===== config.mk =====
export PLATFORM = asap7
export DESIGN_NAME = period_meter
export DESIGN_NICKNAME = d
export VERILOG_FILES = /design/src/rtl/period_meter.sv
export SDC_FILE = /design/constraint.sdc
export NUM_CORES = 1
export LEC_CHECK = 0
export ABC_AREA = 1
export BUFFER_PORTS_ARGS = -buffer_cell BUFx2_ASAP7_75t_R
export CORE_MARGIN = 1
export CORE_UTILIZATION = 25
export CORNER = WC
export DETAILED_ROUTE_END_ITERATION = 16
export PLACE_DENSITY_LB_ADDON = 0.25
export REMOVE_ABC_BUFFERS = 1
export SLEW_MARGIN = 20
export SYNTH_ARGS = -nofsm -noshare
export SYNTH_HDL_FRONTEND = slang
export SYNTH_SLANG_ARGS = --single-unit

===== constraint.sdc =====
# times in ps, capacitances in fF
create_clock -name clock -period 370 [get_ports clock]
set_clock_uncertainty 20 [all_clocks]
set_input_delay 74 -clock clock [delete_from_list [all_inputs] [get_ports clock]]
set_output_delay 74 -clock clock [all_outputs]
set_load 5 [all_outputs]

===== src/rtl/period_meter.sv =====
// ----------------------------------------------------------------------------
// period_meter
//   Measures the number of enabled clock cycles between successive strobes on
//   `tick`. It is the inverse of a prescaled counter: it recovers the division
//   factor from a strobe train. Results can be averaged over 2^AVG_LOG2
//   periods and leave through a valid/ready output register. A missing tick
//   for TIMEOUT enabled cycles drops lock and raises a sticky overflow flag.
//
// Ports
//   clock         in   rising-edge clock
//   reset_n       in   asynchronous active-low reset
//   clock_enable  in   qualifies counting and tick sampling
//   tick          in   event strobe (sampled only when clock_enable=1)
//   period        out  measured / averaged period, WIDTH bits
//   period_valid  out  period holds an unconsumed result
//   period_ready  in   consumer accepts the current result
//   locked        out  a tick has been seen since reset or the last timeout
//   overflow      out  sticky timeout flag, cleared by the next handshake
// ----------------------------------------------------------------------------
module period_meter #(
   parameter int WIDTH    = 12,
   parameter int AVG_LOG2 = 0,
   parameter int TIMEOUT  = 4095
) (
   input  logic             clock,
   input  logic             reset_n,
   input  logic             clock_enable,
   input  logic             tick,
   output logic [WIDTH-1:0] period,
   output logic             period_valid,
   input  logic             period_ready,
   output logic             locked,
   output logic             overflow
);

   localparam int ACC_W = WIDTH + AVG_LOG2;
   // The period counter needs at least one bit even when no averaging is done.
   localparam int PC_W  = (AVG_LOG2 > 0) ? AVG_LOG2 : 1;

   localparam logic [WIDTH-1:0] LP_CNT_LAST = WIDTH'(TIMEOUT - 1);
   // With AVG_LOG2=0 this is 0, so every period is the last one of its group.
   localparam logic [PC_W-1:0]  LP_PC_LAST  = PC_W'((1 << AVG_LOG2) - 1);

   typedef enum logic {
      S_IDLE = 1'b0,
      S_MEAS = 1'b1
   } state_t;

   state_t             r_state;
   logic [WIDTH-1:0]   r_cnt;
   logic [ACC_W-1:0]   r_acc;
   logic [PC_W-1:0]    r_pcnt;
   logic [WIDTH-1:0]   r_period;
   logic               r_valid;
   logic               r_locked;
   logic               r_overflow;

   logic [ACC_W-1:0]   w_n;
   logic [ACC_W-1:0]   w_sum;
   logic [WIDTH-1:0]   w_avg;
   logic               w_meas;
   logic               w_group_done;
   logic               w_result;
   logic               w_timeout;
   logic               w_handshake;

   // N = cnt + 1 always fits WIDTH because cnt never exceeds TIMEOUT-1.
   assign w_n          = ACC_W'(r_cnt) + ACC_W'(1);
   assign w_sum        = r_acc + w_n;
   // Truncating divide by 2^AVG_LOG2; the sum of 2^AVG_LOG2 periods <= TIMEOUT
   // always fits ACC_W, so the quotient fits WIDTH.
   assign w_avg        = w_sum[AVG_LOG2 +: WIDTH];

   assign w_meas       = (r_state == S_MEAS);
   assign w_group_done = (r_pcnt == LP_PC_LAST);
   assign w_result     = clock_enable & tick & w_meas & w_group_done;
   // A tick on the last legal cycle wins over the timeout.
   assign w_timeout    = clock_enable & ~tick & w_meas & (r_cnt == LP_CNT_LAST);
   assign w_handshake  = r_valid & period_ready;

   always_ff @(posedge clock or negedge reset_n) begin
      if (!reset_n) begin
         r_state    <= S_IDLE;
         r_cnt      <= '0;
         r_acc      <= '0;
         r_pcnt     <= '0;
         r_period   <= '0;
         r_valid    <= 1'b0;
         r_locked   <= 1'b0;
         r_overflow <= 1'b0;
      end else begin
         if (clock_enable) begin
            case (r_state)
               S_IDLE: begin
                  // First tick only starts the measurement; no result yet.
                  if (tick) begin
                     r_cnt    <= '0;
                     r_state  <= S_MEAS;
                     r_locked <= 1'b1;
                  end
               end
               S_MEAS: begin
                  if (tick) begin
                     r_cnt <= '0;
                     if (w_group_done) begin
                        r_acc  <= '0;
                        r_pcnt <= '0;
                     end else begin
                        r_acc  <= w_sum;
                        r_pcnt <= r_pcnt + PC_W'(1);
                     end
                  end else if (r_cnt == LP_CNT_LAST) begin
                     // Timeout: drop lock and discard any partial average.
                     r_state  <= S_IDLE;
                     r_locked <= 1'b0;
                     r_cnt    <= '0;
                     r_acc    <= '0;
                     r_pcnt   <= '0;
                  end else begin
                     r_cnt <= r_cnt + WIDTH'(1);
                  end
               end
               default: begin
                  r_state <= S_IDLE;
               end
            endcase
         end

         // Output register: a new result overwrites, an accept alone clears valid.
         if (w_result) begin
            r_period <= w_avg;
            r_valid  <= 1'b1;
         end else if (w_handshake) begin
            r_valid  <= 1'b0;
         end

         // Setting wins over a handshake in the same cycle.
         if (w_timeout) begin
            r_overflow <= 1'b1;
         end else if (w_handshake) begin
            r_overflow <= 1'b0;
         end
      end
   end

   assign period       = r_period;
   assign period_valid = r_valid;
   assign locked       = r_locked;
   assign overflow     = r_overflow;

endmodule


Yosys cells after proc, flatten, opt, wreduce, memory -nomap -nowiden
Cells that the tools add are included.
{"block": "word_totals", "reg_bits": 41, "in_bits": 5, "out_inout_bits": 15, "elab_cells": 51}
{"block": "op_classes", "add_sub_neg": 3, "eq_ne": 4, "muxes": 20, "n_bitwise": 10, "reduce_logical": 6}
{"cell": "two-way mux 12 bit", "n": 6}
{"cell": "one-hot mux 12 bit (2 select lines)", "n": 1}
{"cell": "adder 12 x 1 -> 12 bit (second input constant)", "n": 1}
{"cell": "adder 12 bit", "n": 1}
{"cell": "equality test 12 bit (second input constant)", "n": 1}
{"cell": "two-way mux 1 bit", "n": 11}
{"cell": "AND 1 bit", "n": 7}
{"cell": "nonzero test 2 bit", "n": 3}
{"cell": "!= test 2 bit (second input constant)", "n": 2}
{"cell": "one-hot mux 1 bit (2 select lines)", "n": 2}
{"cell": "AND reduction 4 bit", "n": 1}
{"cell": "NOT 1 bit", "n": 3}
{"cell": "AND reduction 3 bit", "n": 1}
{"cell": "!= test 2 x 1 -> 1 bit (second input constant)", "n": 1}
{"cell": "AND reduction 2 bit", "n": 1}
{"cell": "adder 1 bit (second input constant)", "n": 1}

Depth between registers and ports, before layout
Gate-level depths: netlist of the first run.
{"block": "depth", "depth_word": 5, "ltp_mapped": 7, "depth_no_buf": 6}

Worst setup path after synthesis of the first run
Ideal clock, no wire load.
{"block": "synth_path", "path_kind": "flip-flop to flip-flop", "start": "reg r_state", "end": "reg r_cnt[6]", "setup_time_ps": 37.1, "arrival_ps": 289.4, "required_ps": 312.9, "path_slack_ps": 23.5, "stages_incl_launch_ff": 6, "path_buffers": 1, "period_less_slack_ps": 346.5, "cell_sequence": "DFFASRHQNx1 > OR3x1 > INVx1 > OAI21x1 > BUFx6f > OAI21x1"}
{"block": "synth_via", "elab_chain_len": 3, "word_cells_on_any_way": 4, "cone_classes": "eq/ne (1); mux (1); bitwise (1); reduce/logical (1)"}
{"item": "from (decl)", "line": "49", "text": "state_t r_state;"}
{"item": "from (signal assigned)", "line": "83", "text": "r_state <= S_IDLE;"}
{"item": "from (signal assigned)", "line": "98", "text": "r_state <= S_MEAS;"}
{"item": "from (signal assigned)", "line": "114", "text": "r_state <= S_IDLE;"}
{"item": "NOT 1 bit"}
{"item": "!= test 2 bit (no line)"}
{"item": "AND reduction 2 bit (no line)"}
{"item": "to (signal assigned)", "line": "120", "text": "r_cnt <= r_cnt + WIDTH'(1);"}
{"item": "to (decl)", "line": "50", "text": "logic [WIDTH-1:0] r_cnt;"}
Several ways; a longest one is shown, not always the timed one.
A chain may end at the register's enable or synchronous reset.

Worst setup path after layout of the first run
{"block": "layout_path", "start": "reg r_cnt[2]", "end": "reg r_cnt[6]"}
{"block": "layout_via", "elab_chain_len": 4, "word_cells_on_any_way": 5, "cone_classes": "add/sub (1); eq/ne (1); mux (3)"}
{"item": "adder 12 x 1 -> 12 bit / equality test 12 bit (equally long branches)", "line": "120, 112"}
{"item": "two-way mux 12 bit *", "line": "112", "text": "end else if (r_cnt == LP_CNT_LAST) begin"}
{"item": "two-way mux 12 bit *", "line": "103", "text": "if (tick) begin"}
{"item": "one-hot mux 12 bit (2 select lines) *", "line": "93", "text": "case (r_state)"}
Mark *: on every way between the ends. The rest lies on a longest branch, timed or not.

==> metrics.md, run 1 <==
| Metric | Value |
|---|---|
| TritonCTS clock tree | built |
| Cell with the largest stage delay on the worst path | DFFASRHQNx1_ASAP7_75t_R |
| GR Layer Usage M4 | 1.72% |
| Count of instances resized after the clock tree is built | 0 |
| Worst setup path start | r_cnt[2] |
| Power Dens Cells | 5190 nW/um2 |
| Wire length on M3 | 169 um |
| M2 GRT Util | 8.69% |
| Share of async-settable or async-resettable flops after synthesis | 100% |
| Final period demand of the worst path | 354 ps |
| Detail-routed via count per cell | 4.80 |
| Fill cell total of the finished layout | 461 |
| Final setup violation count | 0 |
| Type of destination of the critical path | flop |
| Outcome | finished, final reports clean |
| Hold violation total from the final report | 0 |
| Largest cells by area after synthesis | DFFASRHQNx1_ASAP7_75t_R 45%, OAI21x1_ASAP7_75t_R 8.8%, NAND2x1_ASAP7_75t_R 8.4%, NOR2x1_ASAP7_75t_R 5.5%, INVx1_ASAP7_75t_R 5.3% |
| Number of slew-limit violations in the final report | 0 |
| Number of global-route vias before repair | 1,387 |
| Number of core rows | 35 |
| Maximum number of buffers from clock root to sink | 2 |
| Area overhead of the layout relative to synthesis | 22.9% |
| Antenna-violating nets left | 0 |
| Clock H-tree levels | 1 |
| Pin count of the biggest net entering global routing | 29 |
| Dominant cell by count in the synthesized netlist | INVx1_ASAP7_75t_R |
| Area fraction of the dominant cell type after synthesis | 44.5% |
| Top delay family on crit path | flip-flops |
| Worst setup slack after placement | 19.0 ps |
| Period utilization | 95.7% |
| Timing-limited maximum frequency | 2.82 GHz |
| Sink Count | 28 |
| Worst Setup EP | r_cnt[6] |
| M2 routed wirelength after detailed routing | 178 um |
| First-pass GRT wire length | 645 um |
| Effective utilization at floorplan | 26.0% |
| Average wire per cell in the routed design | 1.29 um |
| Setup repair after global routing missed its margin | no |
| Synthesized netlist cell count | 166 |
| Critical path, cell by cell | NOR2x2 -> AND2x4 -> NAND2x2 -> XOR2x1 -> OAI21x1 |
| Maxcap violations | 0 |
| Drt first-iter violations | 34 |
| Minimum setup slack in the final design | 15.8 ps |
| Hold WC Path Type | in -> reg |
| Proportion of layout cells with a drive suffix above 1 | 26.0% |
| GRT Residual Overflow | 0 |
| Die extent in y | 11.8 um |
| Share of the yosys chip area belonging to registers | 44.5% |
| Cell depth of the worst setup path | 5 |
| Worst Path Buf+Inv | 0 |
| M4 wire length | 23 um |
| Clock-pin slew on the worst setup and hold paths | 74 ps |
| Leading register cell type out of synthesis | DFFASRHQNx1_ASAP7_75t_R |
| Area of the core region | 91.9 um2 |
| Highest fanout seen on the critical path | 4 |
| Reg-to-Reg Start | r_cnt[2] |
| Number of antenna cells inserted | 0 |
| Placer congestion estimate | 0.523 |
| R2R depth | 5 |
| Flip-flop and latch count after synthesis | 28 |
| Clock latency on the worst-skew pair | 79 ps |
| Input/output buffers | 19 |
| DRC violation count after routing | 0 |
| Boundary pin count | 20 |
| IR Drop Worst-Case VDD | 1.52 mV |
| Setup TNS after final layout | 0 ps |
| Via total after detailed routing | 1,406 |
| Cts bufs inserted | 3 |
| Count of different cell masters after synthesis | 25 |
| Post-Synthesis Cell Area | 23.8 um2 |
| Global-route track usage on M3 | 6.77% |
| Average footprint of a synthesized cell | 0.144 um2 |
| Worst endpoint data arrival time | 386 ps |
| Count of synthesis-stage warnings from yosys | 1 |
| Peak per-stage delay on the critical path | 129 ps |
| Worst EP required | 402 ps |
| Top cells by count, synth | 29 x INVx1_ASAP7_75t_R, 28 x DFFASRHQNx1_ASAP7_75t_R, 23 x NAND2x1_ASAP7_75t_R |
| Actual slew at the worst max-slew pin | 190 ps |
| Worst R2R End | r_cnt[6] |
| Leakage component of the power | 273 nW |
| Root buf cell | BUFx2_ASAP7_75t_R |
| Number of detailed-route iterations in the first pass | 2 |
| Half-perimeter wire length after detailed placement | 289 um |
| Die area | 138 um2 |
| Type of element launching the critical path | flop |
| Width of the chip | 11.8 um |
| Total global-route track usage | 3.62% |
| Total number of nets in the final design | 229 |
| Drt total wl | 378 um |
| Minimum setup slack among reg-to-reg paths | 16 ps |
| Worst slew slack as a fraction of its limit | 40.6% |
| Critical Setup Path Class | reg -> reg |
| Busiest metal layer after global routing | M2 |
| Largest area contributor in the synthesized netlist | DFFASRHQNx1_ASAP7_75t_R |
layer usage:
metal,share of wire [%],up-vias
M4,6.1,8
M2,47,778
M3,45,39
M6,0,0
M5,1.6,0
M7,0,-
M1,-,581
timing repair:
action | 4_1_cts | 5_1_grt
hold buffers | 1 | 2
setup endpoints to repair | 0 | 4
endpoints found under the hold margin | 2 | 3
setup buffers | 0 | 2
sequential cells by signal (all words and copies together) (netlist names):
signal,count
locked,1
r_state,1
period_valid,1
overflow,1
period,12
r_cnt,12
power breakdown:
group / switching [W] / internal, W
registers: 0.00000463 / 0.0000602
logic: 0.0000333 / 0.0000190
clock network: 0.0000209 / 0.0000137
cell type report:
class | instances | area, um2 | share of cell area [%]
inverter | 33 | 1.52 | 5.18
clock buffer | 4 | 0.394 | 1.34
multi-input combinational | 100 | 11.2 | 38.2
tap | 70 | 2.04 | 6.97
tie | 28 | 1.22 | 4.18
timing repair buffer | 30 | 2.32 | 7.91
sequential | 28 | 10.6 | 36.2
how the worst min path moves through the flow:
stage               startpoint   endpoint  depth (start not counted)
finish                    tick    r_state                          3
detailed placement      locked     locked                          1
global placement        locked     locked                          1
CTS                    reset_n  period[4]                          1
floorplan              reset_n     locked                          0
global route              tick    r_state                          3
through the flow:
| step | hold WS [ps] | area [um2] | power, W | utilization [%] | std cells |
|---|---|---|---|---|---|
| CTS | 0.470 | 29.0 | 0.000153 | 31.6 | 289 |
| detailed placement | 62.7 | 28.5 | 0.000119 | 31.1 | 284 |
| global placement | 62.6 | 28.5 | 0.000119 | 31.1 | 284 |
| finish | 8.23 | 29.3 | 0.000152 | 31.9 | 293 |
| global route | 3.73 | 29.3 | 0.000159 | 31.9 | 293 |
| floorplan | 25.8 | 24.5 | 0.000105 | - | 189 |
placed cells by master (no fill, tap or decap), drive strengths merged:
cell type	n
BUF	34
INV	33
DFFASRHQN	28
TIEHI	28
NAND2	27
NOR2	21
OAI21	18
AO21	9
AOI21	8
XOR2	5
AND2	4
OR3	2
NOR3	2
NAND3	2
OR2	1
XNOR2	1
worst min-delay path, cell delays in order:
cell	delay, ps
BUFx2_ASAP7_75t_R	27
NAND2x1_ASAP7_75t_R	27
OAI21x1_ASAP7_75t_R	15
logic make-up (layout without fill, tap and decap cells):
kind of cell	Yosys count	in the layout	share of synthesized area [%]
xor gates and xnor gates	6	6	4.16
other	1	28	0.183
buffers and inverters	37	67	8.38
DFF	28	28	44.5
and+or+nand+nor	59	59	26.7
AOI/OAI and AO/OA	35	35	16.0
Note: power is estimated with default switching activity, not from simulation.
==> run 2: changes to the inputs <==
==> constraint.sdc (replaced) <==
# times in ps, capacitances in fF
create_clock -name clock -period 330 [get_ports clock]
set_clock_uncertainty 20 [all_clocks]
set_input_delay 66 -clock clock [delete_from_list [all_inputs] [get_ports clock]]
set_output_delay 66 -clock clock [all_outputs]
set_load 5 [all_outputs]
==> metrics.md, run 2 (synthesis gave the netlist of run 1 again) <==
| Metric | Value |
|---|---|
| Outcome | finished, violations left (was finished, final reports clean) |
| Violated checks | setup timing |
| Cts bufs inserted | 3 (unchanged) |
| Detail-routed via count per cell | 4.78 (was 4.80) |
| Critical path, cell by cell | NOR2x2 -> NAND2x2 -> BUFx6f -> XOR2x1 -> NOR2x1 -> AO21x1 (was NOR2x2 -> AND2x4 -> NAND2x2 -> XOR2x1 -> OAI21x1) |
| Area of the core region | 91.9 um2 (unchanged) |
| Die extent in y | 11.8 um (unchanged) |
| Placer congestion estimate | 0.534 (was 0.523) |
| Number of slew-limit violations in the final report | 0 (unchanged) |
| Power dissipated by switching net loads | 0.0000675 W (was 0.0000588 W) |
| DRC violation count after routing | 0 (unchanged) |
| M2 GRT Util | 9.32% (was 8.69%) |
| Minimum setup slack among reg-to-reg paths | -16 ps (was 16 ps) |
| Minimum setup slack in the final design | -16.0 ps (was 15.8 ps) |
| TritonCTS clock tree | built (unchanged) |
| Peak per-stage delay on the critical path | 128 ps (was 129 ps) |
| Fin Hold WS | 3.49 ps (was 8.23 ps) |
| Placement Cell Area | 30.3 um2 (was 28.5 um2) |
| Worst EP required | 363 ps (was 402 ps) |
| Period utilization | 105% (was 95.7%) |
| Average wire per cell in the routed design | 1.25 um (was 1.29 um) |
| Global-route track usage on M3 | 7.37% (was 6.77%) |
| Sequential share of power | 41.5% (was 42.7%) |
| Fraction of power spent switching nets | 38.7% (about the same) |
| Drt total wl | 409 um (was 378 um) |
| Worst slew slack as a fraction of its limit | 39.7% (was 40.6%) |
| Type of destination of the critical path | flop (unchanged) |
| Number of antenna cells inserted | 0 (unchanged) |
| Maximum number of buffers from clock root to sink | 2 (unchanged) |
| Area overhead of the layout relative to synthesis | 37.3% (was 22.9%) |
| Leakage component of the power | 349 nW (was 273 nW) |
| Boundary pin count | 20 (unchanged) |
| Commonest cells after routing, fill and taps aside | 45 x BUFx2_ASAP7_75t_R, 28 x INVx1_ASAP7_75t_R, 28 x DFFASRHQNx1_ASAP7_75t_R, 28 x TIEHIx1_ASAP7_75t_R, 21 x NAND2x1_ASAP7_75t_R (was 30 x BUFx2_ASAP7_75t_R, 29 x INVx1_ASAP7_75t_R, 28 x DFFASRHQNx1_ASAP7_75t_R, 28 x TIEHIx1_ASAP7_75t_R, 23 x NAND2x1_ASAP7_75t_R) |
| Proportion of layout cells with a drive suffix above 1 | 37.7% (was 26.0%) |
| Clock H-tree levels | 1 (unchanged) |
| Number of detailed-route iterations in the first pass | 2 (unchanged) |
| Half-perimeter wire length after detailed placement | 304 um (was 289 um) |
| Clock latency on the worst-skew pair | 76 ps (was 79 ps) |
| Sequential cell area | 10.6 um2 (unchanged) |
| IR Drop Worst-Case VDD | 1.69 mV (was 1.52 mV) |
| Antenna-violating nets left | 0 (unchanged) |
| Drt first-iter violations | 16 (was 34) |
| Effective utilization at floorplan | 26.0% (unchanged) |
| Fill cell total of the finished layout | 484 (was 461) |
| Pin count of the biggest net entering global routing | 29 (unchanged) |
| Total global-route track usage | 3.87% (was 3.62%) |
| Critical Setup Path Class | reg -> reg (unchanged) |
| Clock-pin slew on the worst setup and hold paths | 70 ps (was 74 ps) |
| Combined area of the multi-input logic cells | 11.6 um2 (was 11.2 um2) |
| Relative contribution of the clock network to total power | 17.0% (was 22.8%) |
| Sink Count | 28 (unchanged) |
| Die area | 138 um2 (unchanged) |
| Busiest metal layer after global routing | M2 (unchanged) |
| Final core utilization | 35.6% (was 31.9%) |
| Timing-limited maximum frequency | 2.89 GHz (was 2.82 GHz) |
| Setup repair after global routing missed its margin | yes (was no) |
| Root buf cell | BUFx2_ASAP7_75t_R (unchanged) |
| Maxcap violations | 0 (unchanged) |
| Highest fanout seen on the critical path | 3 (was 4) |
| Cell internal power dissipation | 0.000106 W (was 0.0000929 W) |
| Part of the power in combinational logic | 41.5% (was 34.5%) |
| Power Dens Cells | 5330 nW/um2 (was 5190 nW/um2) |
| Filler-free cell count of the finished design | 327 (was 293) |
| First-pass GRT wire length | 693 um (was 645 um) |
| Number of cells in the design after placement | 304 (was 284) |
| Final period demand of the worst path | 346 ps (was 354 ps) |
| Hold violation total from the final report | 0 (unchanged) |
| Worst endpoint data arrival time | 379 ps (was 386 ps) |
| GR Layer Usage M4 | 1.72% (unchanged) |
| Cell with the largest stage delay on the worst path | DFFASRHQNx1_ASAP7_75t_R (unchanged) |
| Number of core rows | 35 (unchanged) |
| Total number of nets in the final design | 264 (was 229) |
| Final Cell Area | 32.7 um2 (was 29.3 um2) |
| Number of global-route vias before repair | 1,497 (was 1,387) |
| Via total after detailed routing | 1,564 (was 1,406) |
| Final setup violation count | 20 (was 0) |
| Hold WC Path Type | in -> reg (unchanged) |
| Actual slew at the worst max-slew pin | 193 ps (was 190 ps) |
| Width of the chip | 11.8 um (unchanged) |
| Input/output buffers | 19 (unchanged) |
| Type of element launching the critical path | flop (unchanged) |
| Commonest non-fill, non-tap cell in the layout | BUFx2_ASAP7_75t_R (unchanged) |
| GRT Residual Overflow | 0 (unchanged) |
## run 2: changes by cell type in the layout (fill, tap and decap cells not counted)
cell,before,now
NAND2x2_ASAP7_75t_R,4,6
NOR3x2_ASAP7_75t_R,0,2
BUFx2_ASAP7_75t_R,30,45
NAND2x1_ASAP7_75t_R,23,21
BUFx6f_ASAP7_75t_R,1,8
INVx2_ASAP7_75t_R,3,4
BUFx3_ASAP7_75t_R,1,15
BUFx8_ASAP7_75t_R,1,0
NOR3x1_ASAP7_75t_R,2,0
INVx1_ASAP7_75t_R,29,28
BUFx5_ASAP7_75t_R,1,0
## run 2: final timing paths
| path | start | to | cells after the start |
|---|---|---|---|
| max | r_cnt[0] | period[4] | 6 |
| min | tick | r_state | 3 |
| max reg2reg | r_cnt[0] | period[4] | 6 |
| min reg2reg | period[2] | period[2] | 2 |
| max in group asynchronous | reset_n | r_cnt[9] | 2 |
| min in group asynchronous | reset_n | period[2] | 2 |
## run 2: power groups by stage
stage | Sequential, W | Combinational [W] | Clock [W]
floorplan | 0.0000753 | 0.0000429 | 0
global placement | 0.0000743 | 0.0000631 | 0
detailed placement | 0.0000744 | 0.0000631 | 0
CTS | 0.0000724 | 0.0000716 | 0.0000315
global route | 0.0000730 | 0.0000765 | 0.0000333
finish | 0.0000723 | 0.0000724 | 0.0000296
## run 2: timing repair
action,4_1_cts,5_1_grt
setup endpoints to repair,37,40
hold buffers,3,0
resized for setup,19,3
endpoints found under the hold margin,31,0
pin swaps,15,7
setup buffers,12,5
## run 2: layout make-up
class	count	area share, %
inverters	33	4.68
multi-input cells	100	35.3
repair buffers	65	16.9
clock buffers	3	0.668
tie cells	28	3.74
flip-flops and latches	28	32.4
well taps	70	6.24
## run 2: metal layers
| layer | up-vias | routed length, um |
|---|---|---|
| M1 | 648 | - |
| M2 | 856 | 180 |
| M3 | 52 | 194 |
| M4 | 8 | 28 |
| M5 | 0 | 5 |
| M6 | 0 | 0 |
| M7 | - | 0 |
## run 2: critical path: cells and delay by family, from the launching register on
family / cells / cell delay (ps)
AND/OR/NAND/NOR: 3 / 79
XOR/XNOR: 1 / 41
AO/OA/AOI/OAI: 1 / 26
buffers and inverters: 1 / 30
flip-flops: 1 / 128
## run 2: per-stage QoR
step,setup slack (ps),total power [W],TNS [ps]
after global routing,-28.9,0.000183,-600
after global placement,-6.53,0.000137,-32.1
final,-16.0,0.000174,-192
after detailed placement,-9.42,0.000137,-58.9
after CTS,-18.9,0.000176,-262
after floorplan,-38.7,0.000118,-676
==> run 3: changes to the inputs <==
--- a/config.mk
+++ b/config.mk
@@ -5,15 +5,14 @@
 export SDC_FILE = /design/constraint.sdc
 export NUM_CORES = 1
 export LEC_CHECK = 0
-export ABC_AREA = 1
 export BUFFER_PORTS_ARGS = -buffer_cell BUFx2_ASAP7_75t_R
 export CORE_MARGIN = 1
 export CORE_UTILIZATION = 25
 export CORNER = WC
+export CTS_CLUSTER_DIAMETER = 5
 export DETAILED_ROUTE_END_ITERATION = 16
 export PLACE_DENSITY_LB_ADDON = 0.25
 export REMOVE_ABC_BUFFERS = 1
-export SLEW_MARGIN = 20
 export SYNTH_ARGS = -nofsm -noshare
 export SYNTH_HDL_FRONTEND = slang
 export SYNTH_SLANG_ARGS = --single-unit
==> metrics.md, run 3 <==
| Metric | Value |
|---|---|
| Count of synthesis-stage warnings from yosys | 1 (unchanged) |
| Area fraction of the dominant cell type after synthesis | 45.2% (was 44.5%) |
| Filler-free cell count of the finished design | 350 (was 327) |
| Root buf cell | BUFx2_ASAP7_75t_R (unchanged) |
| Share of async-settable or async-resettable flops after synthesis | 100% (unchanged) |
| GRT Residual Overflow | 0 (unchanged) |
| Number of cells in the design after placement | 312 (was 304) |
| Maxcap violations | 0 (unchanged) |
| Number of core rows | 35 (unchanged) |
| Clock-pin slew on the worst setup and hold paths | 71 ps (was 70 ps) |
| Type of destination of the critical path | flop (unchanged) |
| Setup repair after global routing missed its margin | yes (unchanged) |
| Antenna-violating nets left | 0 (unchanged) |
| Final setup violation count | 27 (was 20) |
| Placer congestion estimate | 0.536 (was 0.534) |
| Power Total | 0.000132 W (was 0.000174 W) |
| Leakage component of the power | 428 nW (was 349 nW) |
| Number of global-route vias before repair | 1,770 (was 1,497) |
| Detail-routed via count per cell | 5.43 (was 4.78) |
| Die extent in y | 11.7 um (was 11.8 um) |
| Sink Count | 28 (unchanged) |
| Commonest cells after routing, fill and taps aside | 56 x BUFx2_ASAP7_75t_R, 29 x INVx1_ASAP7_75t_R, 29 x BUFx3_ASAP7_75t_R, 28 x DFFASRHQNx1_ASAP7_75t_R, 28 x TIEHIx1_ASAP7_75t_R (was 45 x BUFx2_ASAP7_75t_R, 28 x INVx1_ASAP7_75t_R, 28 x DFFASRHQNx1_ASAP7_75t_R, 28 x TIEHIx1_ASAP7_75t_R, 21 x NAND2x1_ASAP7_75t_R) |
| Largest area contributor in the synthesized netlist | DFFASRHQNx1_ASAP7_75t_R (unchanged) |
| Clock latency on the worst-skew pair | 76 ps (about the same) |
| Power Dens Cells | 3900 nW/um2 (was 5330 nW/um2) |
| Critical Setup Path Class | reg -> reg (unchanged) |
| Average wire per cell in the routed design | 1.41 um (was 1.25 um) |
| Drt total wl | 493 um (was 409 um) |
| Minimum setup slack in the final design | -94.8 ps (was -16.0 ps) |
| Width of the chip | 11.7 um (was 11.8 um) |
| Effective utilization at floorplan | 25.7% (was 26.0%) |
| Largest cells by area after synthesis | DFFASRHQNx1_ASAP7_75t_R 45%, AO21x1_ASAP7_75t_R 6.0%, INVx1_ASAP7_75t_R 5.8%, AND2x2_ASAP7_75t_R 4.5%, XNOR2x2_ASAP7_75t_R 4.1% (was DFFASRHQNx1_ASAP7_75t_R 45%, OAI21x1_ASAP7_75t_R 8.8%, NAND2x1_ASAP7_75t_R 8.4%, NOR2x1_ASAP7_75t_R 5.5%, INVx1_ASAP7_75t_R 5.3%) |
| TritonCTS clock tree | built (unchanged) |
| Worst setup slack after placement | -98.9 ps (was -9.42 ps) |
| Outcome | finished, violations left (unchanged) |
| Setup TNS after final layout | -1875 ps (was -192 ps) |
| First-pass GRT wire length | 804 um (was 693 um) |
| Worst endpoint data arrival time | 458 ps (was 379 ps) |
| Maximum number of buffers from clock root to sink | 2 (unchanged) |
| Half-perimeter wire length after detailed placement | 348 um (was 304 um) |
| Drt first-iter violations | 30 (was 16) |
| Leading register cell type out of synthesis | DFFASRHQNx1_ASAP7_75t_R (unchanged) |
| DRC violation count after routing | 0 (unchanged) |
| Total number of nets in the final design | 286 (was 264) |
| Highest fanout seen on the critical path | 5 (was 3) |
| Die area | 137 um2 (was 138 um2) |
| Fill cell total of the finished layout | 484 (unchanged) |
| Violated checks | setup timing (unchanged) |
| Commonest non-fill, non-tap cell in the layout | BUFx2_ASAP7_75t_R (unchanged) |
| Post-Synthesis Cell Area | 23.5 um2 (was 23.8 um2) |
| Actual slew at the worst max-slew pin | 191 ps (was 193 ps) |
| Worst slew slack as a fraction of its limit | 40.3% (was 39.7%) |
| Number of slew-limit violations in the final report | 0 (unchanged) |
| Number of antenna cells inserted | 0 (unchanged) |
| Count of different cell masters after synthesis | 29 (was 25) |
| Hold violation total from the final report | 0 (unchanged) |
| Cts bufs inserted | 3 (unchanged) |
| Synthesized netlist cell count | 171 (was 166) |
| IR Drop Worst-Case VDD | 1.22 mV (was 1.69 mV) |
| Average footprint of a synthesized cell | 0.137 um2 (was 0.144 um2) |
| Final period demand of the worst path | 425 ps (was 346 ps) |
| Via total after detailed routing | 1,899 (was 1,564) |
| Timing-limited maximum frequency | 2.35 GHz (was 2.89 GHz) |
| Worst EP required | 363 ps (about the same) |
| Type of element launching the critical path | flop (unchanged) |
| Flip-flop and latch count after synthesis | 28 (unchanged) |
| Fin Hold WS | 7.05 ps (was 3.49 ps) |
| Proportion of layout cells with a drive suffix above 1 | 44.6% (was 37.7%) |
| Top cells by count, synth | 31 x INVx1_ASAP7_75t_R, 28 x DFFASRHQNx1_ASAP7_75t_R, 16 x AO21x1_ASAP7_75t_R (was 29 x INVx1_ASAP7_75t_R, 28 x DFFASRHQNx1_ASAP7_75t_R, 23 x NAND2x1_ASAP7_75t_R) |
| Dominant cell by count in the synthesized netlist | INVx1_ASAP7_75t_R (unchanged) |
| Area overhead of the layout relative to synthesis | 44.0% (was 37.3%) |
| Clock H-tree levels | 1 (unchanged) |
| Input/output buffers | 19 (unchanged) |
| Number of detailed-route iterations in the first pass | 3 (was 2) |
| Area of the core region | 91.3 um2 (was 91.9 um2) |
| Period utilization | 129% (was 105%) |
| Pin count of the biggest net entering global routing | 29 (unchanged) |
| Boundary pin count | 20 (unchanged) |
| Share of the yosys chip area belonging to registers | 45.2% (was 44.5%) |
| Total global-route track usage | 4.46% (was 3.87%) |
| Hold WC Path Type | in -> reg (unchanged) |
-- run 3: worst max-delay path, stage by stage (launching register included) --
cell and delay (ps):
DFFASRHQNx1_ASAP7_75t_R 114, OR5x1_ASAP7_75t_R 91, BUFx6f_ASAP7_75t_R 38, OR4x1_ASAP7_75t_R 63, XNOR2x2_ASAP7_75t_R 49, AO21x1_ASAP7_75t_R 27
-- run 3: logic make-up (layout without fill, tap and decap cells) --
group	after synthesis	count (layout)	synth area share (%)
buffers and inverters	43	125	9.99
and+or+nand+nor	56	56	22.7
AOI/OAI and AO/OA	36	36	17.1
xor gates and xnor gates	7	7	4.84
DFF	28	28	45.2
other	1	28	0.186
-- run 3: worst paths after layout --
path,from,endpoint,slack [ps],cells after the start
min in group asynchronous,reset_n,period[5],13,2
hold / removal,clock_enable,locked,7,4
setup reg to reg,r_cnt[4],period[10],-95,5
hold reg to reg,period[1],period[1],61,1
setup / recovery,r_cnt[4],period[10],-95,5
max in group asynchronous,reset_n,period[1],229,2
-- run 3: routing by layer --
metal / vias up / GRT usage (%) / wire length (um)
M4: 10 / 1.29 / 39
M6: 0 / 0 / 0
M5: 0 / 0.943 / 5
M1: 761 / - / -
M3: 79 / 9.18 / 251
M2: 1049 / 10.2 / 197
M7: - / 0 / 0
-- run 3: timing repair --
action / in CTS / in global routing
cloned: 2 / 0
setup buffers: 15 / 16
setup endpoints to repair: 39 / 41
gates resized for setup: 31 / 8
pin swaps: 13 / 17
hold endpoints to repair: 30 / 0
hold buffers: 3 / 0
-- run 3: cell type report --
type / count / area (um2) / share of cell area, %
clock buffers: 4 / 0.394 / 1.16
inverters: 31 / 1.39 / 4.10
multi-input cells: 99 / 10.6 / 31.3
flip-flops and latches: 28 / 10.6 / 31.4
well taps: 70 / 2.04 / 6.04
tie cells: 28 / 1.22 / 3.62
repair buffers: 90 / 7.57 / 22.4
-- run 3: report_power, final --
part,switching (W),internal (W)
combinational,0.0000198,0.0000179
clock,0.0000230,0.0000154
sequential,0.00000181,0.0000536
-- run 3: stage by stage --
stage	area, um2	utilization, %
floorplan	23.7	-
CTS	32.5	35.6
global route	33.8	37.0
finish	33.8	37.0
global placement	30.1	33.0
detailed placement	30.1	33.0
